File: src/rtl/router_pkg.sv
// Shared definitions for the router port receive path and switching core.
package router_pkg;

    localparam int NUM_PORTS = 16;
    localparam int BYTE_W    = 8;
    localparam int PORT_W    = $clog2(NUM_PORTS);

    // Serial parser states
    typedef enum logic [1:0] {
        S_IDLE = 2'd0,
        S_ADDR = 2'd1,
        S_PAD  = 2'd2,
        S_DATA = 2'd3
    } rx_state_e;

    // One tagged byte as handed to the switching core
    typedef struct packed {
        logic [PORT_W-1:0] addr;
        logic [BYTE_W-1:0] data;
        logic              sop;
        logic              eop;
        logic              err;
    } rx_entry_t;

endpackage

File: src/rtl/router_port_rx_if.sv
// Byte-stream handshake between a port receiver (master) and the switching core (slave).
interface router_port_rx_if
    import router_pkg::*;
#(
    parameter int ADDR_BITS = 4
);
    logic                 out_valid;
    logic                 out_ready;
    logic [BYTE_W-1:0]    out_data;
    logic [ADDR_BITS-1:0] out_addr;
    logic                 out_sop;
    logic                 out_eop;
    logic                 out_err;

    modport master (
        output out_valid, out_data, out_addr, out_sop, out_eop, out_err,
        input  out_ready
    );

    modport slave (
        input  out_valid, out_data, out_addr, out_sop, out_eop, out_err,
        output out_ready
    );
endinterface

File: src/rtl/router_rx_fifo.sv
// First-word-fall-through synchronous FIFO. Pointers carry one extra wrap bit
// so full/empty come from comparing the MSBs. A pop frees a slot for a push
// in the same cycle, so a full FIFO still accepts a write while draining.
module router_rx_fifo
    import router_pkg::*;
#(
    parameter int  DEPTH = 16,
    parameter type T     = rx_entry_t
) (
    input  logic clock,
    input  logic reset,
    input  logic wr_en,
    input  T     wr_data,
    input  logic rd_en,
    output T     rd_data,
    output logic valid,
    output logic full
);
    localparam int AW = $clog2(DEPTH);

    T             mem [DEPTH];
    logic [AW:0]  wr_ptr_q;
    logic [AW:0]  rd_ptr_q;
    logic         empty;
    logic         pop;
    logic         push;

    assign empty   = (wr_ptr_q == rd_ptr_q);
    assign full    = (wr_ptr_q[AW] != rd_ptr_q[AW]) &&
                     (wr_ptr_q[AW-1:0] == rd_ptr_q[AW-1:0]);
    assign pop     = rd_en && !empty;
    assign push    = wr_en && (!full || pop);
    assign valid   = !empty;
    assign rd_data = mem[rd_ptr_q[AW-1:0]];

    // Storage array, written only on an accepted push
    always_ff @(posedge clock) begin
        if (push) begin
            mem[wr_ptr_q[AW-1:0]] <= wr_data;
        end
    end

    // Read/write pointers
    always_ff @(posedge clock or posedge reset) begin
        if (reset) begin
            wr_ptr_q <= '0;
            rd_ptr_q <= '0;
        end else begin
            if (push) wr_ptr_q <= wr_ptr_q + 1'b1;
            if (pop)  rd_ptr_q <= rd_ptr_q + 1'b1;
        end
    end
endmodule

File: src/rtl/router_port_rx.sv
// Per-port serial receiver: parses din/frame_n/valid_n into tagged bytes and
// buffers them for the switching core. The last byte of a packet is held in a
// staging register so it can be tagged eop once the frame end is seen; the
// eop push happens in the cycle after frame end (fin_q). A packet that loses
// data to a full FIFO ends with an error marker parked in a tail register.
// Optional statistics counters: define ROUTER_PORT_RX_STATS_EN.
module router_port_rx
    import router_pkg::*;
#(
    parameter int FIFO_DEPTH = 16,
    parameter int ADDR_BITS  = 4,
    parameter int PAD_CYCLES = 5
) (
    input  logic             clock,
    input  logic             reset,
    input  logic             din,
    input  logic             frame_n,
    input  logic             valid_n,
    router_port_rx_if.master out_if,
    output logic             busy,
    output logic [15:0]      pkt_count,
    output logic [15:0]      err_count
);
    localparam int CNT_MAX = (ADDR_BITS > PAD_CYCLES) ? ADDR_BITS : PAD_CYCLES;
    localparam int CNT_W   = $clog2(CNT_MAX + 1);
    localparam int BCW     = $clog2(BYTE_W);

    typedef struct packed {
        logic [ADDR_BITS-1:0] addr;
        logic [BYTE_W-1:0]    data;
        logic                 sop;
        logic                 eop;
        logic                 err;
    } entry_t;

    rx_state_e            state_q;
    logic [ADDR_BITS-1:0] addr_q;
    logic [CNT_W-1:0]     cnt_q;
    logic [BCW-1:0]       bit_cnt_q;
    logic [BCW-1:0]       bit_cnt_d;
    logic [BYTE_W-1:0]    byte_q;
    logic [BYTE_W-1:0]    staged_data_q;
    logic                 staged_valid_q;
    logic                 pushed_any_q;
    logic                 proto_err_q;
    logic                 ovf_q;
    logic                 trunc_q;
    logic                 fin_q;
    logic                 sync_wait_q;
    logic                 tail_pend_q;
    entry_t               tail_q;

    logic [BYTE_W-1:0]    new_byte;
    logic                 byte_done;
    logic                 pop;
    logic                 can_wr;
    logic                 tail_go;
    logic                 fin_go;
    logic                 stage_go;
    logic                 wr_en;
    entry_t               wr_entry;
    entry_t               stage_entry;
    entry_t               marker;
    entry_t               fin_entry;
    entry_t               head;
    entry_t               head_vis;
    logic                 fifo_valid;
    logic                 fifo_full;

    assign bit_cnt_d   = bit_cnt_q + {{(BCW-1){1'b0}}, !valid_n};
    assign new_byte    = {din, byte_q[BYTE_W-2:0]};
    assign byte_done   = (state_q == S_DATA) && !valid_n && (bit_cnt_q == {BCW{1'b1}});
    assign pop         = out_if.out_ready && fifo_valid;
    assign can_wr      = !fifo_full || pop;
    // The tail marker of an earlier packet always wins the write port
    assign tail_go     = tail_pend_q && can_wr;
    assign fin_go      = fin_q && !tail_pend_q && can_wr;
    assign stage_go    = byte_done && staged_valid_q && !ovf_q && !tail_pend_q && can_wr;
    assign wr_en       = tail_go || fin_go || stage_go;

    assign stage_entry = '{addr: addr_q, data: staged_data_q, sop: !pushed_any_q, eop: 1'b0, err: 1'b0};
    assign marker      = '{addr: addr_q, data: '0, sop: !pushed_any_q, eop: 1'b1, err: 1'b1};

    // Closing entry: the staged byte if the packet kept its data, else a marker
    always_comb begin
        fin_entry = marker;
        if (!ovf_q && staged_valid_q) begin
            fin_entry.data = staged_data_q;
            fin_entry.err  = proto_err_q || trunc_q;
        end
    end

    // Write-port mux
    always_comb begin
        wr_entry = stage_entry;
        if (tail_go)     wr_entry = tail_q;
        else if (fin_go) wr_entry = fin_entry;
    end

    // Serial parser FSM with staging register and per-packet error flags
    always_ff @(posedge clock or posedge reset) begin
        if (reset) begin
            state_q        <= S_IDLE;
            addr_q         <= '0;
            cnt_q          <= '0;
            bit_cnt_q      <= '0;
            byte_q         <= '0;
            staged_data_q  <= '0;
            staged_valid_q <= 1'b0;
            pushed_any_q   <= 1'b0;
            proto_err_q    <= 1'b0;
            ovf_q          <= 1'b0;
            trunc_q        <= 1'b0;
            fin_q          <= 1'b0;
            sync_wait_q    <= 1'b1;
        end else begin
            fin_q <= 1'b0;
            if (fin_q) staged_valid_q <= 1'b0;
            case (state_q)
                S_IDLE: begin
                    if (frame_n) begin
                        sync_wait_q <= 1'b0;
                    end else if (!sync_wait_q) begin
                        addr_q       <= ADDR_BITS'(din);
                        bit_cnt_q    <= '0;
                        pushed_any_q <= 1'b0;
                        proto_err_q  <= 1'b0;
                        ovf_q        <= 1'b0;
                        trunc_q      <= 1'b0;
                        if (ADDR_BITS == 1) begin
                            cnt_q   <= '0;
                            state_q <= S_PAD;
                        end else begin
                            cnt_q   <= CNT_W'(1);
                            state_q <= S_ADDR;
                        end
                    end
                end
                S_ADDR: begin
                    addr_q <= addr_q | (ADDR_BITS'(din) << cnt_q);
                    cnt_q  <= cnt_q + 1'b1;
                    if (frame_n) begin
                        state_q <= S_IDLE;
                        fin_q   <= 1'b1;
                    end else if (cnt_q == CNT_W'(ADDR_BITS - 1)) begin
                        cnt_q   <= '0;
                        state_q <= S_PAD;
                    end
                end
                S_PAD: begin
                    if (!valid_n) proto_err_q <= 1'b1;
                    cnt_q <= cnt_q + 1'b1;
                    if (frame_n) begin
                        state_q <= S_IDLE;
                        fin_q   <= 1'b1;
                    end else if (cnt_q == CNT_W'(PAD_CYCLES - 1)) begin
                        state_q <= S_DATA;
                    end
                end
                S_DATA: begin
                    if (!valid_n) begin
                        byte_q[bit_cnt_q] <= din;
                        bit_cnt_q         <= bit_cnt_d;
                    end
                    if (byte_done && !ovf_q) begin
                        if (!staged_valid_q) begin
                            staged_valid_q <= 1'b1;
                            staged_data_q  <= new_byte;
                        end else if (stage_go) begin
                            staged_data_q  <= new_byte;
                            pushed_any_q   <= 1'b1;
                        end else begin
                            // Blocked push: drop it and everything after
                            ovf_q          <= 1'b1;
                            staged_valid_q <= 1'b0;
                        end
                    end
                    if (frame_n) begin
                        state_q <= S_IDLE;
                        fin_q   <= 1'b1;
                        trunc_q <= (bit_cnt_d != '0);
                    end
                end
                default: state_q <= S_IDLE;
            endcase
        end
    end

    // Tail register: holds a closing marker that found the FIFO full. If a
    // second one arrives while the first is still stuck, the second is lost.
    always_ff @(posedge clock or posedge reset) begin
        if (reset) begin
            tail_pend_q <= 1'b0;
            tail_q      <= '0;
        end else if (fin_q && !fin_go && (!tail_pend_q || tail_go)) begin
            tail_pend_q <= 1'b1;
            tail_q      <= marker;
        end else if (tail_go) begin
            tail_pend_q <= 1'b0;
        end
    end

    router_rx_fifo #(
        .DEPTH (FIFO_DEPTH),
        .T     (entry_t)
    ) u_fifo (
        .clock   (clock),
        .reset   (reset),
        .wr_en   (wr_en),
        .wr_data (wr_entry),
        .rd_en   (out_if.out_ready),
        .rd_data (head),
        .valid   (fifo_valid),
        .full    (fifo_full)
    );

    // Head fields read as zero while the FIFO is empty
    assign head_vis          = fifo_valid ? head : '0;
    assign out_if.out_valid  = fifo_valid;
    assign out_if.out_data   = head_vis.data;
    assign out_if.out_addr   = head_vis.addr;
    assign out_if.out_sop    = head_vis.sop;
    assign out_if.out_eop    = head_vis.eop;
    assign out_if.out_err    = head_vis.err;
    assign busy              = (state_q != S_IDLE) || fin_q || tail_pend_q;

`ifdef ROUTER_PORT_RX_STATS_EN
    logic [15:0] pkt_count_q;
    logic [15:0] err_count_q;

    // Saturating packet / error counters, stepped on every eop write
    always_ff @(posedge clock or posedge reset) begin
        if (reset) begin
            pkt_count_q <= '0;
            err_count_q <= '0;
        end else if (wr_en && wr_entry.eop) begin
            if (pkt_count_q != 16'hFFFF) pkt_count_q <= pkt_count_q + 1'b1;
            if (wr_entry.err && (err_count_q != 16'hFFFF)) err_count_q <= err_count_q + 1'b1;
        end
    end

    assign pkt_count = pkt_count_q;
    assign err_count = err_count_q;
`else
    assign pkt_count = '0;
    assign err_count = '0;
`endif
endmodule
File: src/flat_wrapper.sv
// flat-port wrapper written by rule: the top's interface ports become plain ports
module router_port_rx_flat import router_pkg::*;
#(
    parameter int FIFO_DEPTH = 16,
    parameter int ADDR_BITS  = 4,
    parameter int PAD_CYCLES = 5
)
  (clock, reset, din, frame_n, valid_n, busy, pkt_count, err_count, out_if_out_valid, out_if_out_data, out_if_out_addr, out_if_out_sop, out_if_out_eop, out_if_out_err, out_if_out_ready);
  router_port_rx_if #(.ADDR_BITS(ADDR_BITS)) out_if_i ();
  input  logic clock;
  input  logic reset;
  input  logic din;
  input  logic frame_n;
  input  logic valid_n;
  output logic busy;
  output logic [15:0] pkt_count;
  output logic [15:0] err_count;
  output wire logic [$bits(out_if_i.out_valid)-1:0] out_if_out_valid;
  output wire logic [$bits(out_if_i.out_data)-1:0] out_if_out_data;
  output wire logic [$bits(out_if_i.out_addr)-1:0] out_if_out_addr;
  output wire logic [$bits(out_if_i.out_sop)-1:0] out_if_out_sop;
  output wire logic [$bits(out_if_i.out_eop)-1:0] out_if_out_eop;
  output wire logic [$bits(out_if_i.out_err)-1:0] out_if_out_err;
  input wire logic [$bits(out_if_i.out_ready)-1:0] out_if_out_ready;
  assign out_if_out_valid = out_if_i.out_valid;
  assign out_if_out_data = out_if_i.out_data;
  assign out_if_out_addr = out_if_i.out_addr;
  assign out_if_out_sop = out_if_i.out_sop;
  assign out_if_out_eop = out_if_i.out_eop;
  assign out_if_out_err = out_if_i.out_err;
  assign out_if_i.out_ready = out_if_out_ready;
  router_port_rx #(.FIFO_DEPTH(FIFO_DEPTH), .ADDR_BITS(ADDR_BITS), .PAD_CYCLES(PAD_CYCLES)) u_core (.clock(clock), .reset(reset), .din(din), .frame_n(frame_n), .valid_n(valid_n), .out_if(out_if_i), .busy(busy), .pkt_count(pkt_count), .err_count(err_count));
endmodule
File: config.mk
export PLATFORM = asap7
export DESIGN_NAME = router_port_rx_flat
export DESIGN_NICKNAME = d
export VERILOG_FILES = /design/src/rtl/router_pkg.sv /design/src/rtl/router_port_rx_if.sv /design/src/rtl/router_rx_fifo.sv /design/src/rtl/router_port_rx.sv /design/src/flat_wrapper.sv
export SDC_FILE = /design/constraint.sdc
export NUM_CORES = 1
export LEC_CHECK = 0
export ABC_AREA = 1
export BUFFER_PORTS_ARGS = -buffer_cell BUFx2_ASAP7_75t_R
export CAP_MARGIN = 10
export CELL_PAD_IN_SITES_DETAIL_PLACEMENT = 1
export CELL_PAD_IN_SITES_GLOBAL_PLACEMENT = 1
export CORE_MARGIN = 1.5
export CORE_UTILIZATION = 45
export CORNER = WC
export CTS_BUF_LIST = BUFx4_ASAP7_75t_R BUFx8_ASAP7_75t_R BUFx16f_ASAP7_75t_R
export CTS_CLUSTER_SIZE = 20
export DETAILED_ROUTE_END_ITERATION = 8
export PLACE_DENSITY = 0.82
export REMOVE_ABC_BUFFERS = 1
export SLEW_MARGIN = 20
export SYNTH_ARGS = -nofsm -noshare
export SYNTH_HDL_FRONTEND = slang
export SYNTH_HIERARCHICAL = 1
export SYNTH_MINIMUM_KEEP_SIZE = 0
export SYNTH_SLANG_ARGS = --single-unit
File: constraint.sdc
# times in ps, capacitances in fF
create_clock -name clock -period 1693 [get_ports clock]
set_input_delay 169.3 -clock clock [delete_from_list [all_inputs] [get_ports clock]]
set_output_delay 169.3 -clock clock [all_outputs]
set_load 1 [all_outputs]
==> results of run 1 <==
[sequential cells by signal, indices dropped and copies added, names as in the netlist, 2 cells and up]
name                    cells
u_core/addr_q               4
u_core/bit_cnt_q            3
u_core/byte_q               7
u_core/cnt_q                3
u_core/staged_data_q        8
u_core/state_q              2
u_core/tail_q               6
u_core/u_fifo/mem         240
u_core/u_fifo/rd_ptr_q      5
u_core/u_fifo/wr_ptr_q      5
[synthesized netlist by cell type (all sizes together), types with 2 or more instances]
library cell | number | area, sq um
OAI21 | 542 | 63.2
INV | 332 | 14.6
DFFHQN | 240 | 70.0
AO21 | 167 | 14.6
BUF | 164 | 14.7
NAND2 | 113 | 10.8
OA21 | 89 | 9.08
NOR2 | 62 | 5.83
DFFASRHQN | 51 | 19.3
AND2 | 44 | 3.91
AND3 | 26 | 2.27
OR3 | 20 | 1.75
AOI21 | 16 | 1.87
XOR2 | 10 | 1.60
NAND3 | 4 | 0.773
AOI221 | 3 | 0.612
OA211 | 3 | 0.350
OR2 | 3 | 0.262
OR4 | 2 | 0.204
TIEHI | 2 | 0.0875
XNOR2 | 2 | 0.321
[kinds of logic after synthesis]
kind of cell	share of synthesized area (%)
other	0.0555
buffers and inverters	12.4
AOI/OAI and AO/OA	38.0
and+or+nand+nor	11.0
xor gates and xnor gates	0.813
DFF	37.7
[final cells by class]
class,count,area [sq um],share of cell area [%]
Multi-Input combinational cell,1109,118,47.9
Tie cell,83,3.63,1.47
Sequential cell,291,89.3,36.3
Clock inverter,1,0.0875,0.0355
Timing Repair Buffer,94,9.35,3.80
Tap cell,168,4.90,1.99
Inverter,332,14.7,5.96
Clock buffer,26,6.44,2.62
[power by group through the flow]
stage	logic [mW]	clock network (mW)	registers (mW)
after detailed placement	0.385	0	0.244
final	0.391	0.117	0.238
after CTS	0.386	0.118	0.239
after global routing	0.409	0.122	0.241
after global placement	0.374	0	0.243
after floorplan	0.314	0	0.254
[metal layers]
layer  track usage [%]  wire length [microns]  vias to the layer above
M3                19.7                   2640                      768
M4                1.31                    416                       75
M6                   0                      0                        0
M7                   0                      0                        -
M1                   -                      -                     6068
M2                22.9                   2110                     9191
M5                1.08                     86                        0
[worst paths after layout]
path,slack [ps],depth (start not counted),to,startpoint
worst min register to register,84,1,u_core/addr_q[1]$_DFFE_PP0P_,u_core/addr_q[1]$_DFFE_PP0P_
worst min-delay path,83,2,u_core/byte_q[6]$_DFFE_PP0P_,reset
worst max register to register,650,15,u_core/u_fifo/mem[11][8]$_DFFE_PP_,u_core/u_fifo/wr_ptr_q[2]$_DFFE_PP0P_
min in group clock,83,3,u_core/staged_data_q[7]$_DFFE_PP0P_,din
max in group asynchronous,1415,3,u_core/sync_wait_q$_DFFE_PP1P_,reset
worst max-delay path,650,15,u_core/u_fifo/mem[11][8]$_DFFE_PP_,u_core/u_fifo/wr_ptr_q[2]$_DFFE_PP0P_
==> reports/metrics.sh, run 1 <==
CRIT_FAMILY='simple AND/OR/NAND/NOR gates'
DESIGN_AREA_SQ_UM=246
PEAK_SUPPLY_DROP_mV=1.08
P_SEQ_SHARE_PCT=32.0
CLOCK_SKEW_PS=11.5
HOLD_PATH.CLASS='primary input to asynchronous set/reset pin'
PLACEMENT_ROWS=84
SYNTH_TOP_FLOP_CELL='DFFHQNx1_ASAP7_75t_R'
FINAL_UTIL_PCT=47.4
GR-USAGE-ALL-LAYERS_PCT=9.33
TIMING.CRITICAL_PATH.FANOUT_MAX=19
CRIT_BUF_INV=5
TIMING.HOLD.WS_PS=82.5
ASYNC_RESET_FF_SHARE_PCT=17.5
GRT_START_MAX_NET_PINS=82
LAYOUT-AREA-OVERHEAD-VS-SYNTH_PCT=4.07
POST_CTS.REPAIR.SETUP_BUFFERS=0
GPL.FINAL_WEIGHTED_CONGESTION=0.561
STATUS='finished, final reports clean'
TOTALNEGATIVESETUPSLACK_PS=0
TIMING.CRITICAL_PATH.CELLS='XOR2x2 > NOR2x2 > NAND3x1 > INVx2 > OAI21x1 > NAND2x2 > NOR2x1 > AO21x1 > INVx1 > AOI21x1 > BUFx2 > NAND2x1 > BUFx4f > BUFx3 > OAI21x1'
FINALCRITPERIODSHARE_PCT=61.6
CLK_TRANSITION_REPORTED_PATHS_PS=23
CLOCK_SINK_COUNT=291
CLOCK_TREE.HTREE_LEVEL_COUNT=1
TIMING.CRITICAL_PATH.SLOWEST_STAGE_CELL='DFFASRHQNx1_ASAP7_75t_R'
IO-PIN-COUNT=55
PORTBUFFERS=22
POWER.SHARE.CLOCK_PCT=15.7
POSTROUTEANTENNANETS=0
CTS_ROOT_BUF='BUFx8_ASAP7_75t_R'
WORSTMARGINPINSLEW_PS=245
CELLPOWERDENSITY_nW_PER_UM2=3030
DESIGN.CORE.AREA_SQ_UM=519
TRITONCTS.NUM_BUFFERS=18
POWER.SWITCHING_mW=0.310
PLACED_CELL_AREA_SQ_UM=239
CLK_LATENCY_PS=126
SLOWEST_DELAY_PS=148
DETAIL_ROUTE.WL_PER_CELL_MICRONS=2.49
HPWLAFTERDP_MICRONS=3490
FILLCELLCOUNT=3350
FIRST_GLOBAL_VIAS=14700
DIE_X_MICRONS=25.9
RSZ_0062_RAISED_AFTER_GLOBAL_ROUTING='no'
LAYOUT.CELLS.MOST_COMMON='OAI21x1_ASAP7_75t_R'
NETLIST_INSTANCES=1899
DESIGN.FINAL.NETS=1935
HOLD_VIOLATIONS=0
SYNTHESIS.YOSYS.WARNINGS=34
FRACTION_OF_FINAL_LAYOUT_CELLS_SIZED_BEYOND_DRIVE_STRENGTH_1_PCT=15.7
POSTLAYOUTSETUPSLACKWORST_PS=650
FINAL_TOTAL_PWR_mW=0.746
POWER_LEAKAGE_nW=2880
CRITPATHCAPTURETYPE='flip-flop'
SETUP.WORST_PATH.START_CLASS='flip-flop'
DRCVIOLATIONCOUNT=0
MAX_FCLK_MHz=959
GR-TOTAL-OVERFLOW=0
INITIAL_UTIL_PCT=45.6
SLEW_HEADROOM_PCT=23.4
SYNTHDISTINCTLIBCELLS=36
FINALSETUPVIOLATIONS=0
INTERNAL_POWER_mW=0.432
DETAIL_ROUTE.ITER0.VIOLATIONS=252
NUM_VIAS=16100
FINALWORSTPATHREQUIREDPERIOD_PS=1043
PLACE_WS_PS=675
MOST-COMMON-LAYOUT-CELLS='OAI21x1_ASAP7_75t_R, INVx1_ASAP7_75t_R, DFFHQNx1_ASAP7_75t_R'
DATA_ARRIVAL_AT_THE_ENDPOINT_OF_THE_CRITICAL_PATH_PS=1134
FP.DIEAREA_SQ_UM=672
YS_SEQ_ELEMENTS=291
FINAL_CELL_COUNT_NO_FILL=2104
CRITICALPATHCATEGORY='flip-flop to flip-flop'
WORST_EP_REQUIRED_TIME_PS=1785
ROUTED_WL_MICRONS=5250
POSTCTSHOLDBUFS=0
SYNTH_SEQ_AREA_SHARE_PCT=37.7
CTS-RESIZED-GATES=0
CRIT_PATH_FREQUENT_CELL='OAI21x1_ASAP7_75t_R'
NETLIST_AREA_PRE_PLACE_SQ_UM=237
NUM_ANTENNA_CELLS=0
CAP_VIOL_MAX_COUNT=0
MAX_SLEW_VIOLATION_COUNT=0
AVGSYNTHCELLAREA_SQ_UM=0.125
POST-PLACE-CELLS=2071
COMBINATIONALPOWERSHARE_PCT=52.4
DIE_HEIGHT_MICRONS=25.9
POST_DRT_VIA_CELL_RATIO=7.65
SWSHARE_PCT=41.6
CTSLONGESTPATHBUFFERS=3
FIRST_PASS_GRT_WIRE_LENGTH_MICRONS=8080
CTS_TREE='done'
DR.PASS1.ITERS=4
Note: power is estimated with default switching activity, not from simulation.
==> inputs of run 2 (changes only) <==
Settings changed: PLACE_DENSITY 0.82 to 0.85.
Clock period 1693 ps to 880 ps, I/O delays scaled along.
==> run 2 against run 1 <==
The run now ends with slew limit unresolved. Sequential share of layout area stayed put. Final cell count up 0.24%. Via count increased by 0.99%. First-iteration DRC count decreased by 28%. Clock skew rose by 3.9 ps. Combinational power rose by 93%. Die area stayed put. Largest power group unchanged.
==> reports/metrics.sh, run 2 (same netlist as run 1, synthesis figures left out) <==
LAYOUT.CELLS.MOST_COMMON='OAI21x1_ASAP7_75t_R'  # unchanged
FP.DIEAREA_SQ_UM=672  # unchanged
WORSTMARGINPINSLEW_PS=354  # was 245 ps
WORST_EP_REQUIRED_TIME_PS=792  # was 1785 ps
FINAL_CELL_COUNT_NO_FILL=2109  # was 2104
LARGEST_REGISTER_FF_COUNT=240  # unchanged
MAX_FCLK_MHz=1240
PORTBUFFERS=22  # unchanged
CLOCK_SKEW_PS=15.4  # was 11.5 ps
DR.PASS1.ITERS=4  # unchanged
TOTALNEGATIVESETUPSLACK_PS=0  # unchanged
FIRST_GLOBAL_VIAS=15200  # was 14700
FINALWORSTPATHREQUIREDPERIOD_PS=806
FRACTION_OF_FINAL_LAYOUT_CELLS_SIZED_BEYOND_DRIVE_STRENGTH_1_PCT=15.8  # was 15.7%
CLOCK_SINK_COUNT=291  # unchanged
GPL.FINAL_WEIGHTED_CONGESTION=0.559  # was 0.561
DATA_ARRIVAL_AT_THE_ENDPOINT_OF_THE_CRITICAL_PATH_PS=718  # was 1134 ps
HOLD_VIOLATIONS=0  # unchanged
FINALCRITPERIODSHARE_PCT=91.5
DESIGN.FINAL.NETS=1940  # was 1935
POST_CTS.REPAIR.SETUP_BUFFERS=0  # unchanged
GRT_START_MAX_NET_PINS=86  # was 82
POST_DRT_VIA_CELL_RATIO=7.71  # was 7.65
REG2REG_SETUP_SLACK_PS=105  # was 650 ps
TIMING.HOLD.WS_PS=21.7  # was 82.5 ps
R2R-START='u_core/u_fifo/wr_ptr_q[0]$_DFFE_PP0P_'  # was u_core/u_fifo/wr_ptr_q[2]$_DFFE_PP0P_
POSTLAYOUTSETUPSLACKWORST_PS=74.4  # was 650 ps
FINAL_UTIL_PCT=47.4  # unchanged
TIMING.CRITICAL_PATH.SLOWEST_STAGE_CELL='BUFx3_ASAP7_75t_R'  # was DFFASRHQNx1_ASAP7_75t_R
CLK_LATENCY_PS=130  # was 126 ps
DRCVIOLATIONCOUNT=0  # unchanged
PEAK_SUPPLY_DROP_mV=2.98  # was 1.08 mV
DETAIL_ROUTE.WL_PER_CELL_MICRONS=2.55  # was 2.49 microns
MAX_SLEW_VIOLATION_COUNT=76  # was 0
CTSLONGESTPATHBUFFERS=3  # unchanged
PLACE_WS_PS=118  # was 675 ps
HOLD_PATH.CLASS='primary input to asynchronous set/reset pin'  # unchanged
DIE_X_MICRONS=25.9  # unchanged
CELLPOWERDENSITY_nW_PER_UM2=5840  # was 3030 nW/um^2
MOST-COMMON-LAYOUT-CELLS='OAI21x1_ASAP7_75t_R, INVx1_ASAP7_75t_R, DFFHQNx1_ASAP7_75t_R'  # unchanged
TOPROUTINGLAYERUSED='M5'  # unchanged
RR_WORST_DEPTH=15  # unchanged
DETAIL_ROUTE.ITER0.VIOLATIONS=182  # was 252
SLEW_HEADROOM_PCT=-10.6  # was 23.4%
DIE_HEIGHT_MICRONS=25.9  # unchanged
ROUTED_WL_MICRONS=5380  # was 5250 microns
CLOCK_TREE.HTREE_LEVEL_COUNT=1  # unchanged
NUM_ANTENNA_CELLS=0  # unchanged
TIMING.CRITICAL_PATH.FANOUT_MAX=37  # was 19
CLK_TRANSITION_REPORTED_PATHS_PS=23  # about the same
POSTROUTEANTENNANETS=0  # unchanged
FIRST_PASS_GRT_WIRE_LENGTH_MICRONS=8210  # was 8080 microns
IO-PIN-COUNT=55  # unchanged
CAP_VIOL_MAX_COUNT=0  # unchanged
SETUP.WORST_PATH.START_CLASS='flip-flop'  # unchanged
M4_WIRELENGTH_MICRONS=460  # was 416 microns
GR-TOTAL-OVERFLOW=0  # unchanged
TRITONCTS.NUM_BUFFERS=19  # was 18
CTS_ROOT_BUF='BUFx8_ASAP7_75t_R'  # unchanged
CRITICAL_PATH.REG2REG.ENDPOINT='u_core/u_fifo/mem[1][6]$_DFFE_PP_'  # was u_core/u_fifo/mem[11][8]$_DFFE_PP_
CRITICALPATHCATEGORY='flip-flop to output port'  # was flip-flop to flip-flop
CTS_TREE='done'  # unchanged
DESIGN.CORE.AREA_SQ_UM=519  # unchanged
VIOLATED_CHECKS='slew limit'
CRITPATHCAPTURETYPE='output port'  # was flip-flop
HPWLAFTERDP_MICRONS=3600  # was 3490 microns
NUM_VIAS=16300  # was 16100
POWER_LEAKAGE_nW=2870  # was 2880 nW
SLOWEST_DELAY_PS=116  # was 148 ps
STATUS='complete, but fails checks'  # was finished, final reports clean
INITIAL_UTIL_PCT=45.6  # unchanged
CTS-RESIZED-GATES=0  # unchanged
PLACEMENT_ROWS=84  # unchanged
GR-USAGE-ALL-LAYERS_PCT=9.50  # was 9.33%
POST-PLACE-CELLS=2074  # was 2071
FINALSETUPVIOLATIONS=0  # unchanged
WIRELENGTH_M2_MICRONS=2070  # was 2110 microns
WL_M3_MICRONS=2760  # was 2640 microns
CRIT_PATH_FREQUENT_CELL='OA21x2_ASAP7_75t_R'  # was OAI21x1_ASAP7_75t_R
TIMING.CRITICAL_PATH.CELLS='BUFx3 > NOR2x1 > BUFx6f > OA21x2 > OA21x2 > OR3x1 > OAI21x1 > AND2x2 > BUFx2'  # was XOR2x2 > NOR2x2 > NAND3x1 > INVx2 > OAI21x1 > NAND2x2 > NOR2x1 > AO21x1 > INVx1 > AOI21x1 > BUFx2 > NAND2x1 > BUFx4f > BUFx3 > OAI21x1
LAYOUT-AREA-OVERHEAD-VS-SYNTH_PCT=4.07  # unchanged
RSZ_0062_RAISED_AFTER_GLOBAL_ROUTING='no'  # unchanged
## run 2: critical path, delay by kind of cell (launching register included)
family	cells	cell delay [ps]
buf+inv	3	202
simple gates	3	197
flops	1	96
compound gates	3	80
## run 2: worst max path at each step
stage | start | to | slack [ps] | depth (start not counted)
CTS | u_core/u_fifo/rd_ptr_q[0]$_DFFE_PP0P_ | out_if_out_addr[2] | 14 | 9
finish | u_core/u_fifo/rd_ptr_q[2]$_DFFE_PP0P_ | out_if_out_data[7] | 74 | 9
global route | u_core/u_fifo/rd_ptr_q[2]$_DFFE_PP0P_ | out_if_out_data[3] | 49 | 10
floorplan | u_core/u_fifo/rd_ptr_q[0]$_DFFE_PP0P_ | u_core/u_fifo/wr_ptr_q[2]$_DFFE_PP0P_ | -1611 | 6
global placement | u_core/u_fifo/wr_ptr_q[0]$_DFFE_PP0P_ | u_core/u_fifo/mem[1][1]$_DFFE_PP_ | 147 | 12
detailed placement | u_core/u_fifo/wr_ptr_q[0]$_DFFE_PP0P_ | u_core/u_fifo/mem[1][3]$_DFFE_PP_ | 118 | 15
## run 2: power breakdown
part | switching, mW | internal [mW]
sequential | 0.0409 | 0.414
clock | 0.111 | 0.119
combinational | 0.453 | 0.299
total | 0.604 | 0.831
## run 2: area by class of cell
class	instances	area, sq um
repair buffers	98	9.11
tie cells	83	3.63
well taps	168	4.90
clock buffers	24	6.24
multi-input cells	1109	118
flip-flops and latches	291	89.3
fillers	3389	273
inverters	332	14.7
clock inverters	4	0.525
## run 2: timing repair
| item | 4_1_cts | 5_1_grt |
|---|---|---|
| endpoints found under the setup margin | 0 | 7 |
| hold buffers | 2 | 0 |
| hold endpoints to repair | 21 | 0 |
## run 2: through the flow
stage               cell area [sq um]  power (mW)
CTS                               245        1.43
global placement                  237        1.19
global route                      246        1.49
finish                            246        1.44
floorplan                         225        1.09
detailed placement                238        1.21
## run 2: routing by layer
layer	track usage, %	vias to the layer above
M1	-	6078
M2	22.6	9287
M3	20.7	823
M4	1.31	73
M5	1.01	0
M6	0	0
M7	0	-
